### config.mk
export PLATFORM = asap7
export DESIGN_NAME = uart_rx_byte
export DESIGN_NICKNAME = d
export VERILOG_FILES = /design/src/rtl/uart_rx_byte.sv
export SDC_FILE = /design/constraint.sdc
export NUM_CORES = 1
export LEC_CHECK = 0
export BUFFER_PORTS_ARGS = -buffer_cell BUFx2_ASAP7_75t_R
export CAP_MARGIN = 20
export CORE_ASPECT_RATIO = 2
export CORE_MARGIN = 1
export CORE_UTILIZATION = 53
export CORNER = BC
export CTS_CLUSTER_SIZE = 12
export DETAILED_ROUTE_END_ITERATION = 6
export GPL_TIMING_DRIVEN = 0
export HOLD_SLACK_MARGIN = 2.0
export MAX_ROUTING_LAYER = M5
export PLACE_DENSITY = 0.76
export SYNTH_ARGS = -nofsm -noshare
export SYNTH_HDL_FRONTEND = slang
export SYNTH_SLANG_ARGS = --single-unit
### constraint.sdc
# times in ps, capacitances in fF
create_clock -name clk -period 200 [get_ports clk]
set_input_delay 20 -clock clk [delete_from_list [all_inputs] [get_ports clk]]
set_output_delay 20 -clock clk [all_outputs]
set_load 1 [all_outputs]
### src/rtl/uart_rx_byte.sv
// uart_rx_byte: 8N1 UART receiver feeding bytes to the perceptron core's command/weight loader.
// Latency: valid rises about 2 + CLKS_PER_BIT/2 + 9*CLKS_PER_BIT + 1 clk after the rx falling edge.
// Backpressure: one-entry valid/ready hold register; a byte completed while it is full is dropped with an overrun pulse.
//
// Ports:
//   clk          system clock
//   rst          asynchronous reset, active-high
//   rx           serial line, idle high, asynchronous to clk
//   data         received byte, stable while valid=1
//   valid        data holds an unconsumed byte
//   ready        consumer accepts data when valid && ready
//   busy         frame reception in progress (state != IDLE), registered
//   framing_err  1-cycle pulse: stop bit sampled low, byte discarded
//   overrun      1-cycle pulse: byte completed while hold register full, byte dropped
module uart_rx_byte #(
  parameter int CLKS_PER_BIT = 434,
  parameter int CNT_W        = 9
) (
  input  logic       clk,
  input  logic       rst,
  input  logic       rx,
  output logic [7:0] data,
  output logic       valid,
  input  logic       ready,
  output logic       busy,
  output logic       framing_err,
  output logic       overrun
);

  // Last count of half a bit period (start-bit centre) and of a full bit period.
  localparam logic [CNT_W-1:0] HALF_LAST = CNT_W'(CLKS_PER_BIT / 2 - 1);
  localparam logic [CNT_W-1:0] BIT_LAST  = CNT_W'(CLKS_PER_BIT - 1);

  typedef enum logic [2:0] {
    IDLE,
    START,
    DATA,
    STOP,
    BREAK
  } state_t;

  state_t           state;
  logic [CNT_W-1:0] cnt;
  logic [2:0]       bit_idx;
  logic [7:0]       shreg;

  // Two-flop synchroniser; both flops reset to the idle-line level so a
  // reset release never fabricates a falling edge.
  logic rx_meta;
  logic rx_s;

  logic cnt_bit_done;
  logic deliver;
  logic accept;

  always_comb begin
    cnt_bit_done = (cnt == BIT_LAST);
    // Good stop bit: byte goes to the hold register on this edge.
    deliver      = (state == STOP) && cnt_bit_done && rx_s;
    accept       = valid && ready;
  end

  always_ff @(posedge clk or posedge rst) begin
    if (rst) begin
      rx_meta     <= 1'b1;
      rx_s        <= 1'b1;
      state       <= IDLE;
      cnt         <= '0;
      bit_idx     <= '0;
      shreg       <= '0;
      data        <= '0;
      valid       <= 1'b0;
      busy        <= 1'b0;
      framing_err <= 1'b0;
      overrun     <= 1'b0;
    end else begin
      rx_meta     <= rx;
      rx_s        <= rx_meta;
      framing_err <= 1'b0;
      overrun     <= 1'b0;

      // Hold register. A consumer taking the old byte in the delivery cycle
      // frees the slot, so the new byte replaces it without an overrun.
      if (deliver) begin
        if (!valid || ready) begin
          data  <= shreg;
          valid <= 1'b1;
        end else begin
          overrun <= 1'b1;
        end
      end else if (accept) begin
        valid <= 1'b0;
      end

      case (state)
        IDLE: begin
          cnt <= '0;
          if (!rx_s) begin
            state <= START;
            busy  <= 1'b1;
          end
        end

        START: begin
          if (cnt == HALF_LAST) begin
            cnt <= '0;
            if (!rx_s) begin
              // Still low at the centre of the start bit: real frame.
              state   <= DATA;
              bit_idx <= '0;
            end else begin
              // Short low pulse: treat as noise, no flag.
              state <= IDLE;
              busy  <= 1'b0;
            end
          end else begin
            cnt <= cnt + 1'b1;
          end
        end

        DATA: begin
          if (cnt_bit_done) begin
            cnt   <= '0;
            // LSB arrives first, so shifting in at the MSB leaves bit 0 at
            // shreg[0] after eight samples.
            shreg <= {rx_s, shreg[7:1]};
            if (bit_idx == 3'd7) begin
              state <= STOP;
            end else begin
              bit_idx <= bit_idx + 1'b1;
            end
          end else begin
            cnt <= cnt + 1'b1;
          end
        end

        STOP: begin
          if (cnt_bit_done) begin
            cnt <= '0;
            if (rx_s) begin
              // Returning to IDLE right away lets a back-to-back start bit
              // be seen on the very next cycle.
              state <= IDLE;
              busy  <= 1'b0;
            end else begin
              framing_err <= 1'b1;
              state       <= BREAK;
            end
          end else begin
            cnt <= cnt + 1'b1;
          end
        end

        BREAK: begin
          // A held-low line must not be read as a stream of frames; wait for
          // it to return to idle before hunting for the next start bit.
          cnt <= '0;
          if (rx_s) begin
            state <= IDLE;
            busy  <= 1'b0;
          end
        end

        default: begin
          state <= IDLE;
          busy  <= 1'b0;
          cnt   <= '0;
        end
      endcase
    end
  end

endmodule

# --- Word-level counts from Yosys, hierarchy flattened ---
# Cells that the tools add are included.
totals:
  ff_bits: 37
  input_bits: 4
  output_inout_bits: 12
  elab_cells: 75
op_classes:
  n_addsub: 2
  n_eq_ne: 16
  n_mux: 30
  n_bitwise: 1
  n_reduce_logical: 15
op_table:
  columns: ["operator", "n"]
  rows:
  - ["two-way mux 3 bit", 11]
  - ["two-way mux 9 bit", 2]
  - ["case mux 9 bit (2 select lines)", 1]
  - ["!= test 2 bit, second input constant", 8]
  - ["case mux 3 bit (5 select lines)", 1]
  - ["two-way mux 1 bit", 12]
  - ["adder 9 x 1 -> 9 bit, second input constant", 1]
  - ["equality test 9 x 8 -> 1 bit, second input constant", 1]
  - ["equality test 9 bit, second input constant", 1]
  - ["equality test 3 x 2 -> 1 bit, second input constant", 2]
  - ["equality test 3 bit, second input constant", 2]
  - ["case mux 3 bit (2 select lines)", 1]
  - ["AND reduction 2 bit", 3]
  - ["AND reduction 6 bit", 1]
  - ["case mux 1 bit (5 select lines)", 1]
  - ["AND reduction 5 bit", 1]
  - ["AND reduction 4 bit", 1]
  - ["nonzero test 2 bit", 2]
  - ["adder 3 x 1 -> 3 bit, second input constant", 1]
  - ["equality test 3 x 1 -> 1 bit, second input constant", 1]
  - ["logical AND 1 bit", 3]
  - ["zero test 3 bit", 1]
  - ["two-way mux 2 bit", 1]
  - ["!= test 2 x 1 -> 1 bit, second input constant", 1]
  - ["4 further kinds", 4]

# --- Longest topological paths before layout ---
# Gate-level depths: netlist (run 1).
depth:
  ltp_word: 5
  mapped_depth: 8
  depth_no_buf: 6

# --- Worst setup path before layout (run 1) ---
# Ideal clock, no wire load.
synth_path:
  path_kind: "reg2reg"
  startpoint: "register cnt[0]"
  endpoint: "register data[0]"
  setup_time_ps: 15.2
  arrival_ps: 205.8
  required_ps: 184.8
  setup_slack_ps: -21.0
  stages_incl_launch_ff: 8
  n_path_buf: 1
  synth_period_minus_slack_ps: 221.0
  path_cell_list: "DFFASRHQNx1 > BUFx6f > OR2x2 > OR5x1 > OR3x2 > OR4x1 > AND2x2 > AOI21x1"
synth_between:
  elab_chain_cells: 4
synth_rtl:
  columns: ["item", "line_no", "source"]
  rows:
  - ["start: declaration", "43", "logic [CNT_W-1:0] cnt;"]
  - ["start signal: assignment", "117", "cnt <= cnt + 1'b1;"]
  - ["start signal: assignment", "133", "cnt <= cnt + 1'b1;"]
  - ["start signal: assignment", "150", "cnt <= cnt + 1'b1;"]
  - ["equality test 9 bit", "57", "cnt_bit_done = (cnt == BIT_LAST);"]
  - ["logical AND 1 bit (2 in a row)", "59", "deliver = (state == STOP) && cnt_bit_done && rx_s;"]
  - ["AND reduction 2 bit (no source line)", null, null]
  - ["end signal: assignment", "86", "data <= shreg;"]
  - ["end: declaration", "22", "output logic [7:0] data,"]
# Every way passes these cells.
# A chain may end at the register's enable or synchronous reset.

# --- Final worst setup path (run 1) ---
layout_path:
  startpoint: "register cnt[0]"
  endpoint: "register data[3]"
# Same word-level chain as after synthesis.

==> results.toml, run 1 <==
[critical_path]
slowest_delay_ps = 53
reg2reg_to = "data[3]"
worst_setup_path_end_kind = "flip-flop"
timing.critical_path.buf_inv = 0
cp.arrival_ps = 246
path_cells = "OR2x2 -> OR5x1 -> OR3x2 -> OR4x2 -> AND2x2 -> AOI21x1"
reg2reg_depth = 6
cp.required_ps = 225
rr_startpoint = "cnt[0]"
path_max_fanout = 8
cp_slowest_cell = "DFFASRHQNx1"
critPathKind = "flip-flop to flip-flop"
cp_top_family = "simple AND/OR/NAND/NOR gates"
critPathLaunchType = "flip-flop"
reg2reg_slack_ps = -21

[sta]
tightest_slew_ps = 122
hold_viol_final = 0
rsz0062_at_grt = "yes"
clock_skew_ps = 3.77
setup-tns-final_ps = -257
timing.fmax_ghz = 4.52
setup_viol = 21
fin_ws_ps = -21.3
period_share = 1.11
slew_violations = 0
period_needed_ps = 221
slew_headroom = 0.620

[cells_and_area]
fill_cells = 263
syn_to_final_growth_pct = 26.7
nets = 256
fin_util = 0.701
fin_cells = 324
final_cell_area_um2 = 33.9
insertedDiodeCount = 0
layout-drive-gt1-share = 0.310

[route]
first_pass_iters = 4
drt_iter0_markers = 59
drc_errors = 0
ant_nets = 0
wl_per_cell_um = 1.38
drt-vias-per-instance = 5.53
wl_um = 447
vias = 1791

[placement]
port-buffer-count = 15
placed_area_um2 = 31.5
dpl.cell_count = 300
post-place-ws_ps = -29.9
place_congestion = 0.576
dpl.hpwl_um = 318

[floorplan]
dieArea_um2 = 84.5
core_um2 = 48.3
placementRows = 36
initial_core_util = 0.553
die_w_um = 7.02
io_pins = 16
die_h_um = 12.0

[synth]
syn_inst = 177
synth_area_leaders = "DFFASRHQNx1 (53%), AOI21x1 (7.4%), AND3x1 (6.2%)"
netlist.area_leader.share = 0.525
ys_seq_area_frac = 0.525
synth_warnings = 1
ys_types = 28
yosysMostFrequentCell = "DFFASRHQNx1"
synth-async-reset-ratio = 1.00
synth_top_area_cell = "DFFASRHQNx1"
synth_area_um2 = 26.7
syn_avg_cell_area_um2 = 0.151
synth_commonest_cells = "DFFASRHQNx1 (37), INVx1 (23), AND3x1 (19), AOI21x1 (17), AND2x2 (13)"
ys_ff_latch = 37
ys.flop_type = "DFFASRHQNx1"

[min_path]
min_path_type = "primary input to asynchronous set/reset pin"

[grt]
grt_pass1_vias = 1816
grt_remaining_overflow = 0
grt_pass1_wl_um = 769
track_usage = 0.0890
grt_max_degree = 38

[cts]
cts_root_buf = "BUFx2"
clockBufferDepth = 2
clk_pin_slew_ps = 26
htreeDepth = 2
clock_sinks = 37
cts_buffers = 5
cts_tree = "done"
insertion_delay_ps = 38

[job]
drv_cap = 0

[pwr]
peakVddDrop_mv = 5.31
cellPowerDensity_nw_per_um2 = 10400
leakage_nw = 18.8

[status]
violations = "setup timing"
status = "finished, violations left"
layout make-up:
class / instances / area (um2) / share of cell area
Buffer: 5 / 0.510 / 0.0151
Timing Repair Buffer: 33 / 2.71 / 0.0801
Inverter: 23 / 1.01 / 0.0297
Clock buffer: 6 / 0.539 / 0.0159
Sequential cell: 37 / 14.0 / 0.414
Clock inverter: 1 / 0.0875 / 0.00258
Multi-Input combinational cell: 110 / 11.3 / 0.332
Tie cell: 37 / 1.62 / 0.0478
Tap cell: 72 / 2.10 / 0.0620
per-layer routing:
metal	global-route usage	vias to the layer above	wire, um
M1	-	703	-
M2	0.108	1009	128
M3	0.174	59	279
M4	0.0192	20	23
M5	0.0223	0	15
M6	-	0	0
M7	-	-	0
placed cells by master, fill, tap and decap left out, drive strengths merged:
| master | netlist | final |
|---|---|---|
| NAND3 | 1 | 1 |
| OR5 | 1 | 1 |
| TIEHI | 1 | 37 |
| AND5 | 1 | 1 |
| AO21 | 6 | 6 |
| BUF | 7 | 44 |
| AND2 | 14 | 14 |
| XOR2 | 2 | 2 |
| NOR2 | 3 | 3 |
| OA211 | 1 | 1 |
| AND3 | 19 | 19 |
| NOR3 | 2 | 2 |
| OR3 | 11 | 11 |
| AOI21 | 17 | 17 |
| AND4 | 2 | 2 |
| OR4 | 2 | 2 |
| AO32 | 1 | 2 |
| OR2 | 5 | 5 |
| NAND2 | 12 | 12 |
| DFFASRHQN | 37 | 37 |
| OA21 | 5 | 5 |
| OAI21 | 2 | 2 |
| AO221 | 2 | 2 |
| INV | 23 | 24 |
repair_timing:
action	4_1_cts	5_1_grt
hold endpoints to repair	3	0
hold buffers	5	0
pin swaps	5	6
setup buffers	9	3
setup endpoints to repair	22	23
gates resized for setup	3	3
gates cloned	1	0
registers in the layout, summed over array words and instances (netlist names):
name / count
data: 8
valid: 1
rx_s: 1
rx_meta: 1
busy: 1
bit_idx: 3
shreg: 8
framing_err: 1
state: 3
overrun: 1
cnt: 9
how the worst max path moves through the flow:
stage,from,endpoint,slack (ps),cells after the start
2_1_floorplan,cnt[0],data[0],-16,7
3_5_place_dp,cnt[0],data[2],-30,7
5_1_grt,cnt[0],data[2],-25,6
6_report,cnt[0],data[3],-21,6
4_1_cts,cnt[0],data[1],-24,7
3_3_place_gp,cnt[0],data[0],-29,7
per-stage QoR:
| stage | hold WS (ps) | power [W] |
|---|---|---|
| final | 6.02 | 0.000353 |
| after global routing | 6.48 | 0.000364 |
| after CTS | 6.35 | 0.000352 |
| after detailed placement | 21.2 | 0.000205 |
| after global placement | 21.1 | 0.000205 |
| after floorplan | 10.0 | 0.000202 |
kinds of logic after synthesis:
group,after synthesis,share of synthesized area
and+or+nand+nor,73,0.258
DFF,37,0.525
AOI/OAI and AO/OA,34,0.141
buffers and inverters,30,0.0622
xor gates and xnor gates,2,0.0120
other,1,0.00164
where the power goes:
part	total, W	switching, W	internal, W
registers	0.000183	0.00000105	0.000182
clock network	0.000150	0.0000910	0.0000595
logic	0.0000191	0.0000141	0.00000492
(Power assumes the default switching activity.)
==> run 2, diff against run 1 <==
- ABC_AREA: not set -> 1
- CORE_UTILIZATION: 53 -> 54
- PLACE_DENSITY: 0.76 -> 0.77
==> run 2 against run 1 <==
- the run now ends clean
- die area is 10% higher
- wire length rose by 7.8%
- worst hold slack got worse by 3.8 ps
- via count up 6.6%
- flip-flop and latch count unchanged
- sequential power is 9% lower
- critical path type unchanged
- largest cell class is now multi-input gates
==> results.toml, run 2 <==
[floorplan]
core_um2 = 55.7
dieArea_um2 = 92.9
io_pins = 16
placementRows = 39
die_h_um = 12.7
die_w_um = 7.34
initial_core_util = 0.552

[cells_and_area]
nets = 304
top_regs = "cnt x9, data x8, shreg x8"
largest_register_ffs = 9
final_cell_area_um2 = 39.7
syn_to_final_growth_pct = 29.0
layout-drive-gt1-share = 0.286
fill_cells = 324
mostFrequentLayoutCells = "DFFASRHQNx1 (37), TIEHIx1 (37), INVx1 (36)"
insertedDiodeCount = 0
top_register = "cnt"

[critical_path]
cp.required_ps = 226
path_max_fanout = 4
critPathLaunchType = "flip-flop"
reg2reg_to = "busy"
reg2reg_depth = 7
rr_startpoint = "cnt[7]"
critPathKind = "flip-flop to flip-flop"
worst_setup_path_end_kind = "flip-flop"
reg2reg_slack_ps = 6
cp.arrival_ps = 221

[job]
drv_cap = 0

[synth]
ys_types = 27
ys_seq_area_frac = 0.456
ys.flop_type = "DFFASRHQNx1"
synth_commonest_cells = "DFFASRHQNx1 (37), INVx1 (36), NOR2x1 (27), NAND2x1 (25), OAI21x1 (15)"
synth_top_area_cell = "DFFASRHQNx1"
synth_warnings = 1
synth_area_leaders = "DFFASRHQNx1 (46%), NOR2x1 (7.7%), NAND2x1 (7.1%)"
yosysMostFrequentCell = "DFFASRHQNx1"
syn_inst = 213
synth_area_um2 = 30.7
ys_ff_latch = 37
netlist.area_leader.share = 0.456
syn_avg_cell_area_um2 = 0.144
synth-async-reset-ratio = 1.00

[pwr]
peakVddDrop_mv = 8.51
cellPowerDensity_nw_per_um2 = 9840
leakage_nw = 22.0

[sta]
tightest_slew_ps = 115
setup-tns-final_ps = 0
timing.fmax_ghz = 5.14
slew_headroom = 0.640
slew_violations = 0
clock_skew_ps = 3.77
fin_ws_ps = 5.58
hold_viol_final = 0
period_share = 0.972
setup_viol = 0
period_needed_ps = 194

[cts]
clock_sinks = 37
htreeDepth = 2
clockBufferDepth = 2
insertion_delay_ps = 39
cts_buffers = 5
cts_tree = "done"
clk_pin_slew_ps = 25
cts_root_buf = "BUFx2"

[route]
drt-vias-per-instance = 5.04
wl_m3_um = 308
wl_per_cell_um = 1.27
drc_errors = 0
vias = 1909
maxUsedRoutingLayer = "M5"
wl_m4_um = 23
drt_iter0_markers = 27
ant_nets = 0
wl_um = 482
m2_length_um = 136
first_pass_iters = 4

[placement]
post-place-ws_ps = -15.4
port-buffer-count = 15
placed_area_um2 = 35.7
dpl.hpwl_um = 364
place_congestion = 0.540

[status]
status = "complete, no violations"

[min_path]
min_path_type = "primary input to asynchronous set/reset pin"

[grt]
grt_pass1_vias = 1960
grt_pass1_wl_um = 821
grt_max_degree = 38
grt_remaining_overflow = 0
track_usage = 0.0905
==> run 2: routing by layer <==
| layer | track usage | vias to the layer above |
|---|---|---|
| M7 | - | - |
| M6 | - | 0 |
| M5 | 0.0268 | 0 |
| M4 | 0.0191 | 14 |
| M3 | 0.171 | 54 |
| M2 | 0.113 | 1047 |
| M1 | - | 794 |
==> run 2: critical path, cell delays in order (launching register included) <==
cell and delay [ps]:
DFFASRHQNx1 58, NOR2x1 21, NAND2x1 17, NOR3x1 20
NOR2x2 19, NOR2x1 17, AO21x1 20, NAND2x1 8
==> run 2: layout make-up <==
cell class	instances	area, um2	share of cell area
timing repair buffer	44	4.04	0.102
clock buffer	8	0.948	0.0239
sequential	37	14.0	0.354
tie	37	1.62	0.0408
buffer	2	0.233	0.00588
tap	78	2.27	0.0574
multi-input combinational	133	14.7	0.370
inverter	40	1.85	0.0467
==> run 2: worst max path at each step <==
stage,from,to,slack [ps],cells past startpoint
global route,cnt[6],state[1],-0.5,7
global placement,cnt[5],data[3],-15,5
floorplan,state[1],data[1],1,8
finish,cnt[7],busy,6,7
CTS,state[2],shreg[7],0.3,7
detailed placement,cnt[5],data[4],-15,5
==> run 2: logic make-up after synthesis <==
kind of cell | synth area share
XOR/XNOR | 0.0104
other | 0.00142
AND/OR/NAND/NOR | 0.310
buffers and inverters | 0.0678
AO/OA/AOI/OAI | 0.155
flip-flops | 0.456
==> run 2: per-stage QoR <==
step           hold WS, ps  power (W)  utilization  cells
2_1_floorplan         10.0   0.000186            -    249
3_3_place_gp          21.1   0.000188        0.641    342
3_5_place_dp          21.3   0.000188        0.641    342
4_1_cts               8.69   0.000391        0.687    367
5_1_grt               2.68   0.000402        0.712    379
6_report              2.25   0.000390        0.712    379
==> run 2: power by group <==
group	leakage [nW]	total [W]	switching (W)	internal (W)
combinational	17.4	0.0000205	0.0000150	0.00000546
sequential	3.87	0.000166	0.000000745	0.000165
clock	0.750	0.000204	0.0000916	0.000112
total	22.0	0.000390	0.000107	0.000283
==> run 2: repair_timing <==
action	4_1_cts	5_1_grt
hold buffers	4	0
setup buffers	13	11
pin swaps	2	8
endpoints found under the setup margin	25	8
resized for setup	1	1
endpoints found under the hold margin	3	0
==> run 3, diff against run 2 <==
- CORE_UTILIZATION: 54 -> 55
- CTS_BUF_LIST: not set -> BUFx8_ASAP7_75t_R
- GPL_ROUTABILITY_DRIVEN: not set -> 0
- PLACE_DENSITY: 0.77 -> 0.78
==> run 3 against run 2 <==
- count of clock-buffer cells in the layout is 3 lower
- via count stayed put
- first-iteration DRC count fell by 7.4%
- cell area fell by 1.8%
- register-to-register slack hardly changed
- power grew 2.9%
- worst hold slack better by 0.85 ps
- die area down 1.4%
- clock skew down 2.1 ps
- global-route usage is essentially flat
- setup slack improved by 1.3 ps
- critical path type unchanged
- highest routed layer unchanged
==> results.toml, run 3 (synthesis results as in run 2) <==
[cts]
insertion_delay_ps = 36
cts_buffers = 5
clockBufferDepth = 2
htreeDepth = 2
cts_root_buf = "BUFx8"
clk_pin_slew_ps = 11
cts_tree = "done"
clock_sinks = 37

[floorplan]
die_h_um = 12.6
core_um2 = 53.7
io_pins = 16
initial_core_util = 0.572
dieArea_um2 = 91.6
die_w_um = 7.29
placementRows = 38

[grt]
track_usage = 0.0901
grt_remaining_overflow = 0
grt_pass1_wl_um = 812
grt_max_degree = 38
grt_pass1_vias = 1964

[cells_and_area]
largest_register_ffs = 9
layout-drive-gt1-share = 0.265
top_regs = "cnt x9, data x8, shreg x8"
nets = 297
final_cell_area_um2 = 38.9
mostFrequentLayoutCells = "INVx1 (37), DFFASRHQNx1 (37), TIEHIx1 (37)"
insertedDiodeCount = 0
top_register = "cnt"
fin_cells = 370
syn_to_final_growth_pct = 26.6

[route]
first_pass_iters = 3
drt-vias-per-instance = 5.16
ant_nets = 0
drt_iter0_markers = 25
vias = 1909
wl_per_cell_um = 1.28
drc_errors = 0
wl_um = 473

[sta]
clock_skew_ps = 1.69
period_share = 0.966
period_needed_ps = 193
tightest_slew_ps = 132
setup-tns-final_ps = 0
setup_viol = 0
timing.fmax_ghz = 5.18
slew_violations = 0
slew_headroom = 0.588
hold_viol_final = 0
rsz0062_at_grt = "no"

[critical_path]
reg2reg_depth = 7
critPathLaunchType = "flip-flop"
worst_setup_path_end_kind = "flip-flop"
path_max_fanout = 5
cp.arrival_ps = 215
cp.required_ps = 222
critPathKind = "flip-flop to flip-flop"

[pwr]
cellPowerDensity_nw_per_um2 = 10300
leakage_nw = 20.8
switching_share = 0.279
peakVddDrop_mv = 7.31
switchingPower_w = 0.000112
comb_power_share = 0.049
power_frac_seq = 0.418
internal-power_w = 0.000290
p_clk_frac = 0.533
fin_total_pwr_w = 0.000402

[placement]
dpl.hpwl_um = 361
dpl.cell_count = 340
port-buffer-count = 15
placed_area_um2 = 35.6

[status]
status = "complete, no violations"

[job]
drv_cap = 0

[min_path]
min_path_type = "primary input to flip-flop"
hold_depth = 3
[run 3: cell count changes in the layout (fill, tap and decap cells not counted), sizes merged]
cell and change:
BUF -10, INV +3
[run 3: area by class of cell]
type | instances | area [um2]
Fill cell | 292 | 14.8
Multi-Input combinational cell | 133 | 14.7
Sequential cell | 37 | 14.0
Timing Repair Buffer | 37 | 3.28
Tap cell | 76 | 2.22
Inverter | 40 | 1.85
Tie cell | 37 | 1.62
Clock buffer | 5 | 0.875
Buffer | 2 | 0.233
Clock inverter | 3 | 0.160
[run 3: worst paths after layout]
kind	from	to	slack [ps]
worst max-delay path	cnt[3]	busy	7
worst min-delay path	ready	overrun	3
worst max register to register	cnt[3]	busy	7
worst min register to register	rx_meta	rx_s	32
max in group asynchronous	rst	data[6]	128
min in group asynchronous	rst	data[4]	13
[run 3: timing repair]
item,4_1_cts,5_1_grt
endpoints found under the setup margin,14,6
gates cloned,0,0
hold buffers,2,0
setup buffers,10,9
hold endpoints to repair,1,0
pin swaps,3,5
resized for setup,1,1
[run 3: power groups by stage]
stage | logic [W] | clock network [W] | registers, W
detailed placement | 0.0000162 | 0 | 0.000172
global route | 0.0000211 | 0.000225 | 0.000168
finish | 0.0000196 | 0.000214 | 0.000168
floorplan | 0.0000138 | 0 | 0.000172
global placement | 0.0000163 | 0 | 0.000172
CTS | 0.0000171 | 0.000216 | 0.000168
[run 3: per-stage QoR]
step	hold slack, ps	setup WS (ps)	util
global placement	21.0	-16.1	0.663
global route	2.83	1.09	0.724
floorplan	10.0	1.09	-
detailed placement	21.2	-16.9	0.663
CTS	2.67	2.42	0.705
finish	3.09	6.85	0.724
[run 3: critical path, stage by stage, from the launching register on]
cell	delay, ps
DFFASRHQNx1	53
NOR2x1	22
NAND2x1	19
NOR3x1	19
NOR2x2	19
NOR2x1	17
AO21x1	20
NAND2x1	8
[run 3: per-layer routing]
| metal | routed length, um | GRT usage | vias to the layer above |
|---|---|---|---|
| M1 | - | - | 780 |
| M3 | 298 | 0.171 | 45 |
| M6 | 0 | - | 0 |
| M5 | 14 | 0.0261 | 0 |
| M2 | 140 | 0.107 | 1067 |
| M4 | 20 | 0.0230 | 17 |
| M7 | 0 | - | - |
